### config.mk
export PLATFORM = asap7
export DESIGN_NAME = pipe_trace_buf_flat
export DESIGN_NICKNAME = d
export VERILOG_FILES = /design/src/rtl/pipe_trace_pkg.sv /design/src/rtl/pipe_trace_buf_if.sv /design/src/rtl/pipe_trace_ram.sv /design/src/rtl/pipe_trace_buf.sv /design/src/flat_wrapper.sv
export SDC_FILE = /design/constraint.sdc
export NUM_CORES = 2
export LEC_CHECK = 0
export ABC_AREA = 1
export BUFFER_PORTS_ARGS = -buffer_cell BUFx3_ASAP7_75t_R
export CAP_MARGIN = 20
export CELL_PAD_IN_SITES_DETAIL_PLACEMENT = 1
export CELL_PAD_IN_SITES_GLOBAL_PLACEMENT = 1
export CORE_ASPECT_RATIO = 1.75
export CORE_MARGIN = 3
export CORE_UTILIZATION = 30
export CORNER = TC
export DETAILED_ROUTE_END_ITERATION = 12
export GPL_TIMING_DRIVEN = 0
export PLACE_DENSITY_LB_ADDON = 0.1
export RECOVER_POWER = 25
export SLEW_MARGIN = 10
export SYNTH_ARGS = -nofsm -noshare
export SYNTH_HDL_FRONTEND = slang
export SYNTH_SLANG_ARGS = --single-unit
### constraint.sdc
# times in ps, capacitances in fF
create_clock -name clk -period 690 [get_ports clk]
set_input_delay 34.5 -clock clk [delete_from_list [all_inputs] [get_ports clk]]
set_output_delay 34.5 -clock clk [all_outputs]
set_load 2 [all_outputs]
### src/rtl/pipe_trace_pkg.sv
// Shared definitions for the pipeline trace buffer.
// Contents: pipState encodings, trace FSM encodings, entry field-width helpers.
package pipe_trace_pkg;

    // Per-stage pipeline state as reported on stage_state.
    typedef enum logic [1:0] {
        PIP_IDLE      = 2'b00,
        PIP_WAIT_BEF  = 2'b01,
        PIP_SENDING   = 2'b10,
        PIP_WAIT_SEND = 2'b11
    } pip_state_e;

    // Trace controller state as reported on fsm_state.
    typedef enum logic [1:0] {
        ST_IDLE    = 2'b00,
        ST_CAPTURE = 2'b01,
        ST_POST    = 2'b10,
        ST_DRAIN   = 2'b11
    } trace_fsm_e;

    // Width of the packed stage_state field.
    function automatic int unsigned state_bits_w(int unsigned num_stages);
        return 2 * num_stages;
    endfunction

    // Width of one trace entry: {cycle stamp, stage_state, stage_fire}.
    function automatic int unsigned entry_w(int unsigned cyc_w, int unsigned num_stages);
        return cyc_w + 3 * num_stages;
    endfunction

endpackage

### src/rtl/pipe_trace_buf_if.sv
// Read-out handshake bundle of the trace buffer.
//   rd_valid : entry on rd_data is valid (producer -> consumer)
//   rd_ready : consumer accepts the entry   (consumer -> producer)
//   rd_data  : {cycle stamp, stage_state, stage_fire}, stamp in MSBs
// Modports: master = trace buffer side, slave = consumer side.
interface pipe_trace_buf_if #(
    parameter int W = 44
) ();
    logic         rd_valid;
    logic         rd_ready;
    logic [W-1:0] rd_data;

    modport master (output rd_valid, output rd_data, input rd_ready);
    modport slave  (input rd_valid, input rd_data, output rd_ready);
endinterface

### src/rtl/pipe_trace_ram.sv
// Simple dual-port trace RAM, DEPTH x W, registered read port.
//   clk      : clock
//   rst      : async active-high reset (clears the read register only)
//   we_i     : write enable
//   waddr_i  : write address
//   wdata_i  : write data
//   raddr_i  : read address, captured into rdata_o at the clock edge
//   rdata_o  : registered read data
// A same-edge write to the read address is forwarded so the read register
// never holds stale data for the location just written.
module pipe_trace_ram #(
    parameter int DEPTH = 64,
    parameter int W     = 44
) (
    input  logic                     clk,
    input  logic                     rst,
    input  logic                     we_i,
    input  logic [$clog2(DEPTH)-1:0] waddr_i,
    input  logic [W-1:0]             wdata_i,
    input  logic [$clog2(DEPTH)-1:0] raddr_i,
    output logic [W-1:0]             rdata_o
);
    logic [W-1:0] mem [DEPTH];
    logic [W-1:0] rdata_q;

    always_ff @(posedge clk) begin
        if (we_i) begin
            mem[waddr_i] <= wdata_i;
        end
    end

    always_ff @(posedge clk or posedge rst) begin
        if (rst) begin
            rdata_q <= '0;
        end else if (we_i && (waddr_i == raddr_i)) begin
            rdata_q <= wdata_i;
        end else begin
            rdata_q <= mem[raddr_i];
        end
    end

    assign rdata_o = rdata_q;
endmodule

### src/rtl/pipe_trace_buf.sv
// Pipeline trace buffer: records per-cycle pipeline stage state/fire with a
// free-running cycle stamp into a circular RAM, stops a programmable number of
// entries after a trigger, then drains oldest-first over a valid/ready port.
//   clk, rst     : clock, async active-high reset
//   arm          : start capture (IDLE only)
//   trig         : trigger, starts post-trigger countdown (CAPTURE only)
//   stage_state  : 2 bits per stage, stage 0 in LSBs
//   stage_fire   : 1 bit per stage
//   rd           : read-out handshake (master modport)
//   fsm_state    : 00 IDLE, 01 CAPTURE, 10 POST, 11 DRAIN
//   count        : entries held
//   overflow     : sticky, an entry was overwritten or dropped
// Optional feature: define TRACE_CHANGE_ONLY_EN to record only cycles whose
// stage_state changed since the last written entry or that have any fire.
module pipe_trace_buf
    import pipe_trace_pkg::*;
#(
    parameter int NUM_STAGES = 4,
    parameter int DEPTH      = 64,
    parameter int CYC_W      = 32,
    parameter int WRAP       = 1,
    parameter int POST_TRIG  = 16
) (
    input  logic                                  clk,
    input  logic                                  rst,
    input  logic                                  arm,
    input  logic                                  trig,
    input  logic [state_bits_w(NUM_STAGES)-1:0]   stage_state,
    input  logic [NUM_STAGES-1:0]                 stage_fire,
    pipe_trace_buf_if.master                      rd,
    output logic [1:0]                            fsm_state,
    output logic [$clog2(DEPTH):0]                count,
    output logic                                  overflow
);
    localparam int unsigned AW = $clog2(DEPTH);
    localparam int unsigned CW = AW + 1;
    localparam int unsigned EW = entry_w(CYC_W, NUM_STAGES);
    localparam logic [CW-1:0] FULL_N = CW'(DEPTH);
    localparam logic [CW-1:0] POST_N = CW'(POST_TRIG);

    trace_fsm_e       fsm_q, fsm_d;
    logic [CYC_W-1:0] cyc_q;
    logic [AW-1:0]    wr_ptr_q, wr_ptr_d;
    logic [AW-1:0]    rd_ptr_q, rd_ptr_d;
    logic [CW-1:0]    count_q, count_d;
    logic [CW-1:0]    post_q, post_d;
    logic             ovf_q, ovf_d;

    logic             qual;
    logic             is_full;
    logic             we;
    logic             wrote;
    logic             rd_valid;
    logic             xfer;
    logic [EW-1:0]    wdata;
    logic [EW-1:0]    rdata;

`ifdef TRACE_CHANGE_ONLY_EN
    logic [state_bits_w(NUM_STAGES)-1:0] last_q, last_d;
    logic                                first_q, first_d;
    assign qual = first_q | (stage_state != last_q) | (|stage_fire);
`else
    assign qual = 1'b1;
`endif

    assign is_full  = (count_q == FULL_N);
    assign rd_valid = (fsm_q == ST_DRAIN) && (count_q != '0);
    assign xfer     = rd_valid & rd.rd_ready;
    assign wdata    = {cyc_q, stage_state, stage_fire};

    always_comb begin
        fsm_d    = fsm_q;
        wr_ptr_d = wr_ptr_q;
        rd_ptr_d = rd_ptr_q;
        count_d  = count_q;
        post_d   = post_q;
        ovf_d    = ovf_q;
        we       = 1'b0;
        wrote    = 1'b0;
`ifdef TRACE_CHANGE_ONLY_EN
        last_d   = last_q;
        first_d  = first_q;
`endif
        case (fsm_q)
            ST_IDLE: begin
                if (arm) begin
                    fsm_d    = ST_CAPTURE;
                    wr_ptr_d = '0;
                    rd_ptr_d = '0;
                    count_d  = '0;
                    post_d   = '0;
                    ovf_d    = 1'b0;
`ifdef TRACE_CHANGE_ONLY_EN
                    first_d  = 1'b1;
`endif
                end
            end
            ST_CAPTURE, ST_POST: begin
                if (qual) begin
                    if (!is_full) begin
                        we       = 1'b1;
                        wrote    = 1'b1;
                        wr_ptr_d = wr_ptr_q + AW'(1);
                        count_d  = count_q + CW'(1);
                    end else if (WRAP != 0) begin
                        // Overwrite oldest: both pointers advance, count stays at DEPTH.
                        we       = 1'b1;
                        wrote    = 1'b1;
                        wr_ptr_d = wr_ptr_q + AW'(1);
                        rd_ptr_d = rd_ptr_q + AW'(1);
                        ovf_d    = 1'b1;
                    end else begin
                        ovf_d    = 1'b1;
                    end
                end
`ifdef TRACE_CHANGE_ONLY_EN
                if (wrote) begin
                    last_d  = stage_state;
                    first_d = 1'b0;
                end
`endif
                // The trigger cycle's own write counts toward POST_TRIG.
                if (fsm_q == ST_CAPTURE) begin
                    if (trig) begin
                        post_d = CW'(wrote);
                        fsm_d  = (wrote && (POST_N == CW'(1))) ? ST_DRAIN : ST_POST;
                    end
                end else begin
                    post_d = post_q + CW'(wrote);
                    if (wrote && (post_q + CW'(1) == POST_N)) begin
                        fsm_d = ST_DRAIN;
                    end
                end
                if (qual && is_full && (WRAP == 0)) begin
                    fsm_d = ST_DRAIN;
                end
            end
            ST_DRAIN: begin
                if (count_q == '0) begin
                    fsm_d = ST_IDLE;
                end else if (xfer) begin
                    rd_ptr_d = rd_ptr_q + AW'(1);
                    count_d  = count_q - CW'(1);
                    if (count_q == CW'(1)) begin
                        fsm_d = ST_IDLE;
                    end
                end
            end
            default: fsm_d = ST_IDLE;
        endcase
    end

    always_ff @(posedge clk or posedge rst) begin
        if (rst) begin
            fsm_q    <= ST_IDLE;
            cyc_q    <= '0;
            wr_ptr_q <= '0;
            rd_ptr_q <= '0;
            count_q  <= '0;
            post_q   <= '0;
            ovf_q    <= 1'b0;
`ifdef TRACE_CHANGE_ONLY_EN
            last_q   <= '0;
            first_q  <= 1'b0;
`endif
        end else begin
            fsm_q    <= fsm_d;
            cyc_q    <= cyc_q + CYC_W'(1);
            wr_ptr_q <= wr_ptr_d;
            rd_ptr_q <= rd_ptr_d;
            count_q  <= count_d;
            post_q   <= post_d;
            ovf_q    <= ovf_d;
`ifdef TRACE_CHANGE_ONLY_EN
            last_q   <= last_d;
            first_q  <= first_d;
`endif
        end
    end

    // Reading at the next-state pointer keeps the registered read data aligned
    // with the oldest entry in the same cycle the pointer register updates.
    pipe_trace_ram #(
        .DEPTH (DEPTH),
        .W     (EW)
    ) u_ram (
        .clk     (clk),
        .rst     (rst),
        .we_i    (we),
        .waddr_i (wr_ptr_q),
        .wdata_i (wdata),
        .raddr_i (rd_ptr_d),
        .rdata_o (rdata)
    );

    assign rd.rd_valid = rd_valid;
    assign rd.rd_data  = rdata;
    assign fsm_state   = fsm_q;
    assign count       = count_q;
    assign overflow    = ovf_q;
endmodule

### src/flat_wrapper.sv
// flat-port wrapper written by rule: the top's interface ports become plain ports
module pipe_trace_buf_flat import pipe_trace_pkg::*;
#(
    parameter int NUM_STAGES = 4,
    parameter int DEPTH      = 64,
    parameter int CYC_W      = 32,
    parameter int WRAP       = 1,
    parameter int POST_TRIG  = 16
)
  (clk, rst, arm, trig, stage_state, stage_fire, fsm_state, count, overflow, rd_rd_valid, rd_rd_data, rd_rd_ready);
  pipe_trace_buf_if #(.W((32 + 3 * 4))) rd_i ();
  input  logic clk;
  input  logic rst;
  input  logic arm;
  input  logic trig;
  input  logic [state_bits_w(NUM_STAGES)-1:0] stage_state;
  input  logic [NUM_STAGES-1:0] stage_fire;
  output logic [1:0] fsm_state;
  output logic [$clog2(DEPTH):0] count;
  output logic overflow;
  output wire logic [$bits(rd_i.rd_valid)-1:0] rd_rd_valid;
  output wire logic [$bits(rd_i.rd_data)-1:0] rd_rd_data;
  input wire logic [$bits(rd_i.rd_ready)-1:0] rd_rd_ready;
  assign rd_rd_valid = rd_i.rd_valid;
  assign rd_rd_data = rd_i.rd_data;
  assign rd_i.rd_ready = rd_rd_ready;
  pipe_trace_buf #(.NUM_STAGES(NUM_STAGES), .DEPTH(DEPTH), .CYC_W(CYC_W), .WRAP(WRAP), .POST_TRIG(POST_TRIG)) u_core (.clk(clk), .rst(rst), .arm(arm), .trig(trig), .stage_state(stage_state), .stage_fire(stage_fire), .rd(rd_i), .fsm_state(fsm_state), .count(count), .overflow(overflow));
endmodule
==> impl_summary.md <==
Synthesis
The fraction of synthesized cell area taken by the top area cell type is between 30% and 40%. In this run, synthesis produced a sequential element count of just under 3,000. The mapped netlist covers 0.00210 mm2. For this run, the number of Yosys warnings is 1. The number of different library cells used by synthesis comes to 34. The average size of a mapped cell is between 0.1 and 0.15 um2. Of the synthesized area, sequential elements account for about two fifths.

The async set or reset register ratio after synthesis is 3.59%. Synthesis produced a netlist whose cell count is about 17,000. Ranked by total cell area, the synthesized netlist is headed by DFFHQNx1 (39%), NOR2x1 (19%), AO21x1 (15%).

Among all flip-flop cells after synthesis, the most frequent one is DFFHQNx1. The library cell with the largest summed area after synthesis is DFFHQNx1.

STA
The worst hold slack after final layout is ~44 ps. At the pin with the least slew margin, the transition time is around 280 ps. Counting I/O delays and the setup requirement, the final critical path takes between 600 and 700 ps.

In the post-route analysis, the smallest setup slack over all paths is -7.55 ps. The post-route clock period utilization is 101%. Setup repair after global routing left no endpoint under its margin. The number of hold violations in the final report is 0. The clock arrives with around 16 ps of skew.

The maximum clock frequency is roughly 1400 MHz. The number of pins with negative max-slew slack in the final report is 0. Setup violations remaining at the end of the flow were counted as 2. The relative slew slack is between 10% and 20%.

Final layout
The number of filler instances in the final layout is roughly 38,000. The layout-stage area growth over the synthesis result is 7.24%. The fraction of layout instances using a drive strength above 1 is around an eighth. In the final layout, flip-flops and latches occupy between 800 and 900 um2. The final cell count without fillers is around 18,000.

At the end of the flow, the number of nets in the layout was 17,000. The number of inserted diodes is 0. The area used by multi-input combinational logic is roughly 0.0011 mm2.

Pwr
Of the total power, the clock network draws between 10% and 20%. In this run the power density over the cells is approximately 13,000 mW/mm2. The internal power is 15,100 uW. Combinational cells account for ~54% of the total power.

The leakage component of the power is slightly above 2 uW. Sequential cells burn 29.4% of the power. Summed over all nets, the switching power comes to 13,500 uW. IR analysis of the VDD net gives a maximum drop of slightly below 8 mV. In this run switching power makes up 47.3% of total power.

Floorplanning
The die is a little under 70 um wide. The number of primary I/O pins is 72. The initial standard-cell utilization of the core is between 30% and 40%.

The die extent in y is around 120 um. The area of the core is 0.00698 mm2. The full die area is approximately 0.008 mm2. The floorplan has about 400 rows.

Global route
The pin count of the biggest net entering global routing is 37. Global routing used 16.3% of the available tracks. The total grt overflow is 0. The via count of the first global-routing pass is 139,000.

The global-route wire length before repair is roughly 140 mm.

Setup path
STA puts the critical path data arrival time at about 820 ps. The critical path is of the flip-flop to flip-flop type. In this run the worst path has a maximum fanout of 10. Data on the critical path is required at its endpoint by about 810 ps. The worst setup path is launched from a flip-flop.

The worst setup path is captured at a flip-flop.

Drt
The routed design has approximately 120 mm of wire. The DRC marker count from the first detailed-route iteration is 2,546. The count of nets left with antenna violations once routing finished came out at 0. The number of iterations in the first detailed-routing pass is 5. In the routed design, unresolved DRC markers number 0. The routed layout has 171,000 vias.

The via count normalized by instance count is around 9.3. Dividing the detail-routed wire length by the instance count gives 6.28 um.

Placement
After detailed placement, the design holds a cell count of 17,900. Before CTS, the worst setup slack after placement is -78.8 ps. Port buffering added slightly below 60 buffers. The routability congestion estimate is between 0.6 and 0.7. The post-DP HPWL is between 80 and 90 mm.

Clocking
Clock-pin slew was measured on the worst setup and hold paths at between 15 and 20 ps. The clock tree from TritonCTS is done. The H-tree generated during clock tree synthesis spans 4 levels. The insertion delay of the later-clocked pin in the worst-skew pair is approximately 150 ps. Counting the buffers created by CTS gives 159. The clock tree root driver cell is BUFx24. The clock passes through at most 4 buffers.

The clock net in this run drives a total of between 2,000 and 3,000 sinks.

Outcome
The run finished, with violations left. The checks that failed: setup timing.

Worst hold path
The worst min-delay path class is input port to async pin.

Flow run
The max-capacitance violation count is 0.
## cell usage in the layout (no fill, tap or decap), drive strengths merged, types with 2 or more instances in the layout
cell type  Yosys  final
AO221          2      2
NAND2        404    404
BUF         1627   2117
XOR2          33     33
OR3          366    366
NOR3          42     42
AND3          39     39
AOI211       113    113
OAI21       1570   1570
INV          368    404
AO21        3585   3585
DFFASRHQN    105    105
NAND3         67     67
TIEHI          1    105
AOI21        717    717
AND4           4      4
OA21          24     24
AND2          21     21
NOR2        4607   4607
DFFHQN      2816   2816
## synth_stat cells (2+ instances only)
cell type and instances:
NOR2x1 4603, AO21x1 3585, DFFHQNx1 2816, OAI21x1 1570
BUFx2 1503, AOI21x1 717, NAND2x1 402, INVx1 366
OR3x1 366, AOI211x1 113, DFFASRHQNx1 105, NAND3x1 66
BUFx3 46, NOR3x1 42, AND3x1 39, XOR2x2 33
BUFx4 29, BUFx5 25, BUFx6f 24, OA21x2 24
AND2x2 21, AND4x1 4, NOR2x2 4, AO221x1 2
INVx2 2, NAND2x2 2
## registers in the layout (all words and copies together), names as in the netlist
name / flops
u_core.wr_ptr_q: 6
u_core.overflow: 1
u_core.rd_ptr_q: 6
u_core.fsm_state: 2
u_core.post_q: 7
u_core.cyc_q: 32
u_core.count: 7
u_core.u_ram.rdata_o: 44
u_core.u_ram.mem: 2816
## area by class of cell
cell class              instances  area share (%)
clock inverters                37           0.151
clock buffers                 250            3.91
well taps                    1229            1.59
multi-input cells           11600            48.9
flip-flops and latches       2921            38.2
plain buffers                1626            5.52
inverters                     368           0.718
tie cells                     105           0.204
repair buffers                241           0.806
## worst paths after layout
path | from | end | slack, ps | depth (start not counted)
worst min register to register | u_core.cyc_q[0]$_DFF_PP0_ | u_core.cyc_q[0]$_DFF_PP0_ | 64 | 0
worst min-delay path | rst | u_core.cyc_q[0]$_DFF_PP0_ | 44 | 10
worst max-delay path | u_core.fsm_state[0]$_DFFE_PP0P_ | u_core.u_ram.rdata_o[22]$_DFF_PP0_ | -8 | 15
min in group clk | trig | u_core.post_q[6]$_DFFE_PP0P_ | 44 | 11
worst max register to register | u_core.fsm_state[0]$_DFFE_PP0P_ | u_core.u_ram.rdata_o[22]$_DFF_PP0_ | -8 | 15
max in group asynchronous | rst | u_core.cyc_q[30]$_DFF_PP0_ | 332 | 12
## power by group through the flow
stage	combinational (uW)	sequential [uW]	clock, uW
floorplan	10200	8460	0
global placement	14800	8570	0
detailed placement	14900	8570	0
CTS	15000	8390	4860
global route	15400	8440	5000
finish	15300	8390	4890
## per-layer routing
layer / vias to the layer above / GRT usage [%] / wire length [um]
M4: 2002 / 3.22 / 7340
M7: - / 0.267 / 264
M6: 55 / 0.113 / 96
M2: 104000 / 27.2 / 34100
M3: 9718 / 40.4 / 65800
M5: 63 / 6.71 / 7770
M1: 55200 / - / -
## kinds of logic after synthesis
| group | count (synthesis) | synth area share, % |
|---|---|---|
| buffers and inverters | 1995 | 6.61 |
| flip-flops | 2921 | 40.9 |
| other | 1 | 0.00208 |
| AND/OR/NAND/NOR | 5551 | 23.5 |
| XOR/XNOR | 33 | 0.252 |
| AO/OA/AOI/OAI | 6016 | 28.7 |
## worst max-delay path, stage by stage (launching register included)
cell and delay (ps):
DFFASRHQNx1 55, BUFx2 33, NOR2x2 29, INVx3 26
AOI21x1 37, NOR3x1 37, OAI21x1 20, BUFx2 43
INVx1 36, BUFx2 56, BUFx2 74, AOI21x1 39
OAI21x1 20, AOI21x1 37, NOR2x1 49, OAI21x1 33
## stage by stage
stage | cell area, um2 | setup TNS [ps] | utilization [%] | power (uW)
global placement | 2150 | -2358 | 30.8 | 23400
detailed placement | 2150 | -2328 | 30.8 | 23400
global route | 2260 | 0 | 32.3 | 28900
CTS | 2260 | 0 | 32.3 | 28200
finish | 2260 | -10.3 | 32.3 | 28600
floorplan | 2110 | 0 | - | 18700
## timing repair
item                                   4_1_cts  5_1_grt
pin swaps                                    2        3
gates cloned                                 0        0
setup buffers                               15        9
hold buffers                               155        0
resized for setup                           79       36
endpoints found under the hold margin      907        0
setup endpoints to repair                   44       39
Power figures use the tool's default switching activity.
